File: config.mk
export PLATFORM = ihp-sg13g2
export DESIGN_NAME = kp_scan_display
export DESIGN_NICKNAME = d
export VERILOG_FILES = /design/src/rtl/kp_scan_display.sv
export SDC_FILE = /design/constraint.sdc
export NUM_CORES = 1
export LEC_CHECK = 0
export CAP_MARGIN = 20
export CORE_ASPECT_RATIO = 1.1
export CORE_MARGIN = 35
export CORE_UTILIZATION = 40
export CTS_BUF_LIST = sg13g2_buf_16
export CTS_CLUSTER_SIZE = 6
export DETAILED_ROUTE_END_ITERATION = 6
export DONT_BUFFER_PORTS = 1
export PLACE_DENSITY_LB_ADDON = 0.2
export RECOVER_POWER = 100
export SLEW_MARGIN = 40
export SYNTH_ARGS = -nofsm -noshare
export SYNTH_HDL_FRONTEND = slang
export SYNTH_SLANG_ARGS = --single-unit
File: constraint.sdc
create_clock -name CLK -period 2.6 [get_ports CLK]
set_input_delay 0.26 -clock CLK [delete_from_list [all_inputs] [get_ports CLK]]
set_output_delay 0.26 -clock CLK [all_outputs]
set_load 0.02 [all_outputs]
File: src/rtl/kp_scan_display.sv
// Matrix keypad scanner/debouncer feeding a BCD shift register and a multiplexed 7-segment display.
// Optional build macro KP_AUTOREPEAT_EN adds auto-repeat for held digit keys.
module kp_scan_display #(
  parameter int ROWS         = 4,
  parameter int COLS         = 4,
  parameter int DIGITS       = 3,
  parameter int ROW_HOLD     = 2,
  parameter int DEBOUNCE_CYC = 4,
  parameter int REFRESH_CYC  = 4,
  parameter int REPEAT_CYC   = 250
) (
  input  logic              CLK,
  input  logic              RESET,
  input  logic [COLS-1:0]   K_I,
  output logic [ROWS-1:0]   K_O,
  output logic [6:0]        SEG,
  output logic [DIGITS-1:0] COM,
  output logic              KEY_VALID,
  output logic [3:0]        KEY_CODE
);

  // state    | meaning
  // SCAN     | walk rows, sample each after its hold time
  // DEBOUNCE | row held, waiting for a stable low column
  // ACCEPT   | one cycle: emit key event and apply action
  // WAIT_REL | row held, waiting for a stable release
  typedef enum logic [1:0] {SCAN, DEBOUNCE, ACCEPT, WAIT_REL} state_t;

  // Row hold also covers the two synchroniser stages so every sample belongs to the driven row.
  localparam int HOLD_W = $clog2(ROW_HOLD + 2);
  localparam int DEB_W  = $clog2(DEBOUNCE_CYC + 1);
  localparam int REF_W  = $clog2(REFRESH_CYC + 1);
  localparam int SEL_W  = (DIGITS > 1) ? $clog2(DIGITS) : 1;
  localparam logic [HOLD_W-1:0] HOLD_LOAD = HOLD_W'(ROW_HOLD + 1);
  localparam logic [DEB_W-1:0]  DEB_LOAD  = DEB_W'(DEBOUNCE_CYC - 1);
  localparam logic [REF_W-1:0]  REF_LOAD  = REF_W'(REFRESH_CYC - 1);

  state_t state, state_nxt;
  logic [COLS-1:0] k_s1, k_s2;
  logic [1:0] row, col, low_col, row_inc;
  logic any_low, same_low, fire, repeat_fire, is_digit, is_clr;
  logic [3:0] key_val;
  logic [HOLD_W-1:0] hold_cnt;
  logic [DEB_W-1:0] deb_cnt;
  logic [REF_W-1:0] ref_cnt;
  logic [SEL_W-1:0] dig_sel;
  logic [DIGITS-1:0][3:0] digits;

  always_ff @(posedge CLK or negedge RESET)
    if (!RESET) begin
      k_s1 <= '1;
      k_s2 <= '1;
    end else begin
      k_s1 <= K_I;
      k_s2 <= k_s1;
    end

  always_comb begin
    low_col = '0;
    any_low = 1'b0;
    for (int c = COLS - 1; c >= 0; c--)
      if (!k_s2[c]) begin
        low_col = 2'(c);
        any_low = 1'b1;
      end
  end

  assign same_low = any_low && (low_col == col);
  assign row_inc  = (row == 2'(ROWS - 1)) ? 2'd0 : row + 2'd1;

  always_ff @(posedge CLK or negedge RESET)
    if (!RESET) state <= SCAN;
    else        state <= state_nxt;

  always_comb begin
    state_nxt = state;
    case (state)
      SCAN:     if (hold_cnt == '0 && any_low) state_nxt = DEBOUNCE;
      DEBOUNCE: if (!same_low) state_nxt = SCAN;
                else if (deb_cnt == '0) state_nxt = ACCEPT;
      ACCEPT:   state_nxt = WAIT_REL;
      WAIT_REL: if (!any_low && deb_cnt == '0) state_nxt = SCAN;
      default:  state_nxt = SCAN;
    endcase
  end

  always_ff @(posedge CLK or negedge RESET)
    if (!RESET) begin
      row      <= '0;
      col      <= '0;
      hold_cnt <= '0;
      deb_cnt  <= '0;
    end else begin
      case (state)
        SCAN:
          if (hold_cnt != '0) hold_cnt <= hold_cnt - HOLD_W'(1);
          else if (any_low) begin
            col     <= low_col;
            deb_cnt <= DEB_LOAD;
          end else begin
            row      <= row_inc;
            hold_cnt <= HOLD_LOAD;
          end
        DEBOUNCE:
          if (!same_low) begin
            row      <= row_inc;
            hold_cnt <= HOLD_LOAD;
          end else if (deb_cnt != '0) deb_cnt <= deb_cnt - DEB_W'(1);
        ACCEPT: deb_cnt <= DEB_LOAD;
        WAIT_REL:
          if (any_low) deb_cnt <= DEB_LOAD;
          else if (deb_cnt != '0) deb_cnt <= deb_cnt - DEB_W'(1);
          else begin
            row      <= row_inc;
            hold_cnt <= HOLD_LOAD;
          end
        default: ;
      endcase
    end

  always_comb begin
    key_val  = '0;
    is_digit = 1'b0;
    is_clr   = 1'b0;
    if (row != 2'd3 && col != 2'd3) begin
      key_val  = ({2'b00, row} << 1) + {2'b00, row} + {2'b00, col} + 4'd1;
      is_digit = 1'b1;
    end else if (row == 2'd3 && col == 2'd1) begin
      is_digit = 1'b1;
    end else if (row == 2'd3 && col == 2'd0) begin
      is_clr = 1'b1;
    end
  end

`ifdef KP_AUTOREPEAT_EN
  localparam int REP_W = $clog2(REPEAT_CYC + 1);
  localparam logic [REP_W-1:0] REP_LOAD = REP_W'(REPEAT_CYC - 1);
  logic [REP_W-1:0] rep_cnt;

  always_ff @(posedge CLK or negedge RESET)
    if (!RESET) rep_cnt <= '0;
    else if (state == ACCEPT) rep_cnt <= REP_LOAD;
    else if (state == WAIT_REL) begin
      if (!same_low || rep_cnt == '0) rep_cnt <= REP_LOAD;
      else rep_cnt <= rep_cnt - REP_W'(1);
    end

  assign repeat_fire = (state == WAIT_REL) && same_low && (rep_cnt == '0) && is_digit;
`else
  assign repeat_fire = 1'b0;
`endif

  assign fire = (state == ACCEPT) || repeat_fire;

  always_ff @(posedge CLK or negedge RESET)
    if (!RESET) begin
      KEY_VALID <= 1'b0;
      KEY_CODE  <= '0;
      digits    <= '1;
    end else begin
      KEY_VALID <= fire;
      if (fire) begin
        KEY_CODE <= {row, col};
        if (is_clr) digits <= '1;
        else if (is_digit) begin
          for (int i = DIGITS - 1; i > 0; i--) digits[i] <= digits[i-1];
          digits[0] <= key_val;
        end
      end
    end

  // Display refresh free-runs regardless of keypad activity.
  always_ff @(posedge CLK or negedge RESET)
    if (!RESET) begin
      ref_cnt <= '0;
      dig_sel <= '0;
    end else if (ref_cnt != '0) ref_cnt <= ref_cnt - REF_W'(1);
    else begin
      ref_cnt <= REF_LOAD;
      dig_sel <= (dig_sel == SEL_W'(DIGITS - 1)) ? '0 : dig_sel + SEL_W'(1);
    end

  function automatic logic [6:0] seg_decode(input logic [3:0] d);
    case (d)
      4'd0:    return 7'h3F;
      4'd1:    return 7'h06;
      4'd2:    return 7'h5B;
      4'd3:    return 7'h4F;
      4'd4:    return 7'h66;
      4'd5:    return 7'h6D;
      4'd6:    return 7'h7D;
      4'd7:    return 7'h07;
      4'd8:    return 7'h7F;
      4'd9:    return 7'h6F;
      default: return 7'h00;
    endcase
  endfunction

  assign K_O = ~(ROWS'(1) << row);
  assign COM = ~(DIGITS'(1) << dig_sel);
  assign SEG = seg_decode(digits[dig_sel]);

endmodule

==> results of run 1 <==
layer usage:
| layer | routed length (um) | share of wire |
|---|---|---|
| Metal5 | 0 | 0 |
| Metal4 | 50 | 0.0081 |
| Metal3 | 2570 | 0.41 |
| Metal2 | 3570 | 0.58 |
report_power, final:
part	switching, mW	internal (mW)
clock	0.205	0.510
combinational	0.358	0.205
sequential	0.120	1.10
total	0.683	1.81
final timing paths:
kind	start	endpoint	depth (start not counted)
max	dig_sel[0]	SEG[3]	8
min	K_I[0]	k_s1[0]	1
max reg2reg	col[1]	deb_cnt[1]	6
min reg2reg	k_s1[1]	k_s2[1]	0
max in group asynchronous	RESET	dig_sel[0]	0
min in group asynchronous	RESET	deb_cnt[1]	0
cells in the mapped netlist (all sizes together):
| cell | number |
|---|---|
| nand3 | 6 |
| nand4 | 2 |
| xor2 | 1 |
| nor2b | 6 |
| dfrbpq | 41 |
| nand2 | 21 |
| a21oi | 13 |
| mux2 | 3 |
| and3 | 1 |
| nand2b | 12 |
| o21ai | 32 |
| nor2 | 21 |
| nor4 | 2 |
| xnor2 | 3 |
| and2 | 3 |
| a22oi | 17 |
| inv | 32 |
| nor3 | 6 |
| a221oi | 4 |
| or3 | 1 |
| buf | 11 |
| a21o | 1 |
| or2 | 2 |
flip-flops by register name, summed over array words and instances (netlist names):
signal     cells
digits        12
KEY_CODE       4
k_s1           4
k_s2           4
deb_cnt        3
ref_cnt        3
col            2
dig_sel        2
hold_cnt       2
row            2
state          2
KEY_VALID      1
cells by family after synthesis:
logic type                share of synthesized area
and+or+nand+nor                               0.191
xor gates and xnor gates                     0.0152
DFF                                           0.524
buffers and inverters                        0.0805
muxes                                        0.0142
AOI/OAI and AO/OA                             0.175
stage by stage:
step / setup WS (ps) / cell area (um2) / std cells / power, mW
6_report: 913 / 4200 / 255 / 2.49
5_1_grt: 712 / 4200 / 255 / 2.63
4_1_cts: 887 / 4210 / 255 / 2.52
3_5_place_dp: 1070 / 3770 / 239 / 1.80
3_3_place_gp: 1120 / 3770 / 239 / 1.79
2_1_floorplan: 1290 / 3830 / 241 / 1.68
final cells by class:
cell class	count	area [um2]	area share
clock buffer	9	408	0.0973
multi-input combinational	157	1500	0.358
clock inverter	7	38.1	0.00908
timing repair buffer	9	65.3	0.0156
sequential	41	2010	0.479
inverter	32	174	0.0415
==> metrics.md, run 1 <==
| Metric | Value |
|---|---|
| Status | complete, no violations |
| Top cells by area, synth | dfrbpq_1 (52%), o21ai_1 (7.6%), a22oi_1 (4.8%), inv_1 (4.4%), nor2_1 (4.0%) |
| Most common cell after layout, fill and taps aside | dfrbpq_1 |
| Worst Path Max Fanout | 6 |
| Largest delay share family, worst path | simple AND/OR/NAND/NOR gates |
| RSZ-0062 raised after global routing | no |
| Max-fanout violation count | 0 |
| Grt total ovfl | 0 |
| Post-synth cell types | 33 |
| Metal2 usage | 0.0833 |
| CP required | around 2300 ps |
| Worst min-delay path category | in2reg |
| Die extent in y | approximately 170 um |
| Worst reg2reg setup slack | 1280 ps |
| Hold Slack | roughly 150 ps |
| GPL Wtd Cong | around 0.48 |
| # fillers | between 500 and 600 |
| NumNets Final | about 260 |
| Drt total wl | just over 6000 um |
| GRT Util Overall | 0.0319 |
| Critical path arrival | ~1400 ps |
| Sum Neg Setup Slack | 0 ps |
| Final hold viol count | 0 |
| Clock Skew | 3.05 ps |
| Worst VDD drop | just under 3 mV |
| Die width | approximately 160 um |
| CP Cell Sequence | inv_1, nor2_1, inv_1, nor2_1, nor2b_1, nand2_1, o21ai_1, a22oi_1 |
| Slew @ Worst Pin | between 400 and 500 ps |
| Tap cells | 0 |
| Post-DRT Antenna Nets | 0 |
| Slowest cell delay on critical path | 210 ps |
| Vias per std cell | ~6.2 |
| Max Fclk | about 590 MHz |
| Rows | 26 |
| Crit path max-delay cell type | nand2_1 |
| Pin count of the biggest net entering global routing | 42 |
| Number of synthesized register bits | 41 |
| Buffers on Ports | 0 |
| ANT cells | 0 |
| Clock latency on the worst-skew pair | approximately 160 ps |
| Max cap viols | 0 |
| Starting DRT DRC Count | 67 |
| Post-CTS Setup Repair Bufs | 0 |
| Total clock sinks | between 40 and 50 |
| DRT Pass-1 Iters | 4 |
| Final setup fails | 0 |
| Slew Viols, Final | 0 |
| WL/cell | roughly 24 um |
| Share of cells above drive strength 1 | 0.0627 |
| Core area | 9150 um2 |
| Seq/Total Area, Yosys | 0.524 |
| Leak | 333 nW |
| Num CTS Buffers | 9 |
| Metal4 GRT Util | 0 |
| DRC viols | 0 |
| Layout area overhead | 9.57% |
| CP Buf/Inv Count | 2 |
| Final core utilization | 0.459 |
| Via count | approximately 1600 |
| H-tree depth | 3 |
| Final period utilization | 0.649 |
| CTS tree | done |
| Slew margin rel. | 0.831 |
| Mapped Avg Cell Area | around 16 um2 |
| Post-synth top area share | 0.524 |
| Most frequent cells in the layout | dfrbpq_1 (41), inv_1 (39), o21ai_1 (32), nand2_1 (21), nor2_1 (21) |
| Endpoint class of the critical path | primary output |
| I/O pin count | 25 |
| Power Dens Cells | approximately 590 nW/um2 |
| Setup Crit Path Kind | reg2out |
| Mapped Nets | 247 |
| DP HPWL | 4460 um |
| Min Tclk post-route | approximately 1700 ps |
| First-pass GRT wire length | ~10000 um |
| Hold-fix buffers, CTS | 0 |
| Worst-path clk slew | ~20 ps |
| Die area | ~28000 um2 |
| Largest area contributor in the netlist | dfrbpq_1 |
| Post-CTS Resized | 0 |
| Crit path launch type | flip-flop |
| Initial antenna violation count | 0 |
| Post-Syn Area | between 3000 and 4000 um2 |
| CTS root buffer | buf_16 |
| YS warnings | 1 |
| Global-route Metal3 utilization | 0.0482 |
| Cells after synthesis | around 240 |
| Vias in the first global route | between 1500 and 2000 |
| Clk buf depth | 2 |
| GRT busiest layer | Metal2 |
| Starting Density | 0.419 |
No activity file was read; power rests on OpenSTA's default activity.
==> inputs of run 2 (changes only) <==
- clock period: 2.6 -> 1.6 ns (I/O delays scaled with it)
==> metrics.md, run 2 (synthesized netlist as in run 1, its figures left out) <==
| Metric | Value |
|---|---|
| Status | complete, no violations |
| Total clock sinks | about 40 |
| Stages on worst setup path | 7 |
| Most frequent cells in the layout | dfrbpq_1 (41), inv_1 (38), o21ai_1 (32), nor2_1 (21), nand2_1 (20) |
| Crit path launch type | flip-flop |
| Max cap viols | 0 |
| WL/cell | 23.0 um |
| Crit path max-delay cell type | o21ai_1 |
| Share of cells above drive strength 1 | 0.0690 |
| Sw Ratio | 0.272 |
| Crit path top cell by count | o21ai_1 |
| Non-Filler Instances | about 260 |
| Layout area overhead | 10.9% |
| Pin count of the biggest net entering global routing | 42 |
| Max Fclk | 689 MHz |
| Min Tclk post-route | around 1500 ps |
| Final Worst Setup Slack | roughly 150 ps |
| Worst Path Max Fanout | 8 |
| Worst-path clk slew | about 20 ps |
| First-pass GRT wire length | just under 10000 um |
| Grt total ovfl | 0 |
| CP Cell Sequence | inv_4, nor2_1, inv_1, o21ai_1, nand3_1, o21ai_1, a22oi_1 |
| Most flops, register | digits |
| NumNets Final | 262 |
| Clock Skew | 1.90 ps |
| Clk pwr share | 0.287 |
| Die width | approximately 160 um |
| Place WS | around 270 ps |
| Endpoint class of the critical path | primary output |
| Power after layout | 4.05 mW |
| Slew Viols, Final | 0 |
| Hold-fix buffers, CTS | 0 |
| FF-to-FF path depth | 6 |
| Vias per std cell | between 6 and 7 |
| DRT Pass-1 Iters | 4 |
| H-tree depth | 3 |
| Worst min-delay path category | in2reg |
| Power Dens Cells | roughly 950 nW/um2 |
| I/O pin count | 25 |
| ANT cells | 0 |
| Vias in the first global route | roughly 1600 |
| DP Area | around 3800 um2 |
| Slowest cell delay on critical path | about 300 ps |
| GPL Wtd Cong | 0.476 |
| Starting Density | 0.419 |
| Max-fanout violation count | 0 |
| Via count | between 1500 and 2000 |
| Worst VDD drop | between 5 and 6 mV |
| Power Internal | between 2 and 3 mW |
| Final setup fails | 0 |
| Drt total wl | around 6000 um |
| Finished Cell Area | roughly 4200 um2 |
| Final period utilization | 0.908 |
| Final hold viol count | 0 |
| DRC viols | 0 |
| Most common cell after layout, fill and taps aside | dfrbpq_1 |
| Combinational Power Share | 0.225 |
| CP Buf/Inv Count | 2 |
| GRT Util Overall | 0.0312 |
| Num CTS Buffers | 9 |
| Die area | about 28000 um2 |
| Sequential Power Share | 0.489 |
| Post-DRT Antenna Nets | 0 |
| Initial antenna violation count | 0 |
| Post-CTS Resized | 0 |
| Slew margin rel. | 0.829 |
| CP required | approximately 1400 ps |
| Cells after DPL | approximately 250 |
| Hold depth | 1 |
| Leak | 332 nW |
| Buffers on Ports | 0 |
| Tap cells | 0 |
| Switching power | approximately 1.1 mW |
| Slew @ Worst Pin | between 400 and 500 ps |
| Largest delay share family, worst path | compound AO/OA/AOI/OAI gates |
| Critical path arrival | about 1300 ps |
| Clk buf depth | 2 |
| Die extent in y | 173 um |
| Clock latency on the worst-skew pair | approximately 160 ps |
| Setup Crit Path Kind | reg2out |
| CTS root buffer | buf_16 |
| DP HPWL | 4440 um |
| Post-CTS Setup Repair Bufs | 0 |
| Rows | 26 |
| Max reg flops | 12 |
| Starting DRT DRC Count | just over 70 |
| CTS tree | done |
| Core area | approximately 9200 um2 |
## run 2: cell count changes in the layout (fill, tap and decap cells not counted), sizes merged
cell	before	now
buf	18	24
## run 2: power groups by stage
stage	registers (mW)	clock network, mW	logic (mW)
global placement	2.00	0	0.919
detailed placement	2.00	0	0.917
CTS	1.99	1.18	0.924
floorplan	1.91	0	0.826
global route	2.01	1.22	1.05
finish	1.98	1.16	0.910
## run 2: through the flow
step	utilization	setup TNS (ps)	hold WS (ps)
finish	0.464	0	49.0
global route	0.464	-1.58	39.6
CTS	0.465	0	36.8
detailed placement	0.416	0	184
global placement	0.416	0	184
floorplan	-	0	184
## run 2: worst register-to-register path, delay by kind of cell (launching register included)
| family | cells | stage delay, ps |
|---|---|---|
| compound gates | 3 | 430 |
| simple gates | 2 | 330 |
| flops | 1 | 250 |
| buf+inv | 1 | 110 |
## run 2: area by class of cell
class,count,area [um2]
Fill cell,536,4900
Timing Repair Buffer,15,109
Multi-Input combinational cell,157,1510
Clock buffer,9,408
Clock inverter,7,38.1
Inverter,32,180
Sequential cell,41,2010
## run 2: final timing paths
path	from	to	slack (ps)
worst max register to register	col[1]	deb_cnt[1]	360
worst min-delay path	K_I[2]	k_s1[2]	50
worst max-delay path	dig_sel[0]	SEG[0]	150
max in group asynchronous	RESET	hold_cnt[1]	1470
min in group asynchronous	RESET	deb_cnt[2]	100
worst min register to register	k_s1[0]	k_s2[0]	190
## run 2: layer usage
| layer | GRT usage | routed length, um |
|---|---|---|
| Metal5 | 0 | 0 |
| Metal4 | 0 | 88 |
| Metal3 | 0.0486 | 2520 |
| Metal2 | 0.0800 | 3410 |
==> inputs of run 3 (changes only) <==
- ABC_AREA: default -> 1
==> metrics.md, run 3 <==
| Metric | Value |
|---|---|
| Metal2 wire length | between 3000 and 4000 um |
| Number of synthesized register bits | between 40 and 50 |
| Most common cell after layout, fill and taps aside | nand2_1 |
| Most common cell in the netlist | nand2_1 |
| NumNets Final | around 260 |
| Min Tclk post-route | 1440 ps |
| Seq. cell area | approximately 2000 um2 |
| I/O pin count | 25 |
| ANT cells | 0 |
| Layout area overhead | 11.1% |
| YS warnings | 1 |
| Final period utilization | 0.903 |
| Max-fanout violation count | 0 |
| Die area | 27400 um2 |
| Max Fclk | ~700 MHz |
| Final core utilization | 0.472 |
| Post-synth top cells | nand2_1 (56), dfrbpq_1 (41), inv_1 (38) |
| Crit path max-delay cell type | nor2b_1 |
| Power after layout | approximately 4.2 mW |
| Final hold viol count | 0 |
| Clock Skew | about 1.8 ps |
| Final setup fails | 0 |
| Most frequent cells in the layout | nand2_1 (56), inv_1 (46), dfrbpq_1 (41), nor2_1 (29), o21ai_1 (23) |
| Post-CTS Resized | 0 |
| Share of cells above drive strength 1 | 0.0385 |
| Slew Viols, Final | 0 |
| Crit path launch type | flip-flop |
| Crit path top cell by count | nor2_1 |
| Seq/Total Area, Yosys | 0.551 |
| Critical path arrival | 1280 ps |
| Vias in the first global route | approximately 1600 |
| Hold Slack | approximately 50 ps |
| Initial antenna violation count | 0 |
| First-pass GRT wire length | between 9000 and 10000 um |
| Post-DRT Antenna Nets | 0 |
| Total clock sinks | slightly above 40 |
| Max reg flops | 12 |
| Drt total wl | around 5800 um |
| Sum Neg Setup Slack | 0 ps |
| Post-synth cell types | 25 |
| Core area | 8570 um2 |
| Buffers on Ports | 0 |
| Slew @ Worst Pin | 311 ps |
| Leak | between 300 and 400 nW |
| Pin count of the biggest net entering global routing | 42 |
| DRC viols | 0 |
| Grt total ovfl | 0 |
| CP Cell Sequence | nor2_1, inv_1, o21ai_1, nor2b_1, nor2_1 |
| Max cap viols | 0 |
| H-tree depth | 3 |
| WL/cell | around 22 um |
| Multi-input gate area | ~1300 um2 |
| GPL Wtd Cong | roughly 0.48 |
| Tap cells | 0 |
| Post-Syn Area | 3650 um2 |
| Endpoint class of the critical path | primary output |
| Worst min-delay path category | in2reg |
| DRT Pass-1 Iters | 4 |
| RSZ-0062 raised after global routing | yes |
| Vias per std cell | between 5 and 6 |
| CTS root buffer | buf_16 |
| CP required | roughly 1400 ps |
| Mapped Nets | 250 |
| Slew margin rel. | 0.876 |
| Wire length on Metal3 | roughly 2600 um |
| Top cells by area, synth | dfrbpq_1 (55%), nand2_1 (11%), o21ai_1 (5.7%), inv_1 (5.7%), nor2_1 (4.6%) |
| Synth Flop Type | dfrbpq_1 |
| Die extent in y | about 170 um |
| Post-synth top area share | 0.551 |
| Slowest cell delay on critical path | 240 ps |
| # fillers | slightly above 500 |
| Num CTS Buffers | 9 |
| Worst Path Max Fanout | 6 |
| Clk buf depth | 2 |
| Most flops, register | digits |
| GRT Util Overall | 0.0306 |
| Worst VDD drop | between 8 and 9 mV |
| DR WL Metal4 | about 53 um |
| Largest area contributor in the netlist | dfrbpq_1 |
| Clock latency on the worst-skew pair | 160 ps |
| DP HPWL | between 4000 and 5000 um |
| Cells after synthesis | between 200 and 250 |
| Worst-path clk slew | ~20 ps |
| Via count | between 1500 and 2000 |
| Mapped Avg Cell Area | approximately 15 um2 |
| Status | complete, no violations |
| Setup Crit Path Kind | reg2out |
| Power Dens Cells | 1050 nW/um2 |
| Starting DRT DRC Count | 67 |
| Rows | 25 |
| Die width | 161 um |
| CTS tree | done |
| Starting Density | 0.425 |
[run 3: critical path: cells and delay by family (launching register included)]
family	cells	cell delay, ps
buffers and inverters	1	180
AO/OA/AOI/OAI	1	180
flip-flops	1	200
AND/OR/NAND/NOR	3	560
[run 3: final timing paths]
check	endpoint	startpoint	slack [ps]	cells past startpoint
setup / recovery	SEG[3]	dig_sel[1]	160	5
hold reg to reg	k_s2[3]	k_s1[3]	190	0
min in group asynchronous	ref_cnt[0]	RESET	110	0
setup reg to reg	row[1]	k_s2[0]	310	8
hold / removal	k_s1[3]	K_I[3]	50	1
max in group asynchronous	KEY_CODE[0]	RESET	1470	0
[run 3: per-layer routing]
| metal | vias to the layer above | global-route usage | share of wire |
|---|---|---|---|
| Metal5 | - | 0 | 0 |
| Metal1 | 844 | - | - |
| Metal3 | 11 | 0.0493 | 0.45 |
| Metal4 | 0 | 0 | 0.0092 |
| Metal2 | 666 | 0.0761 | 0.54 |
[run 3: what timing repair did]
action / in CTS / in global routing
setup buffers: 0 / 0
hold buffers: 0 / 0
endpoints found under the setup margin: 0 / 7
[run 3: power breakdown]
group | switching [mW] | internal (mW) | total, mW
Clock | 0.338 | 0.829 | 1.17
Combinational | 0.697 | 0.346 | 1.04
Sequential | 0.192 | 1.84 | 2.03
Total | 1.23 | 3.02 | 4.25
[run 3: cells by family (layout without fill, tap and decap cells)]
family | Yosys count | count (layout) | share of synthesized area
AO/OA/AOI/OAI | 45 | 45 | 0.120
XOR/XNOR | 3 | 3 | 0.0119
buffers and inverters | 44 | 60 | 0.0722
flip-flops | 41 | 41 | 0.551
AND/OR/NAND/NOR | 111 | 111 | 0.245
[run 3: stage by stage]
stage	worst slack [ps]	std cells	cell area, um2
after global placement	362	244	3640
final	155	260	4050
after CTS	133	260	4080
after floorplan	510	244	3650
after detailed placement	319	244	3640
after global routing	-17.3	260	4050
[run 3: layout make-up]
class,instances,area share
timing repair buffer,4,0.00717
multi-input combinational,159,0.331
sequential,41,0.496
clock buffer,9,0.101
inverter,40,0.0551
clock inverter,7,0.00941
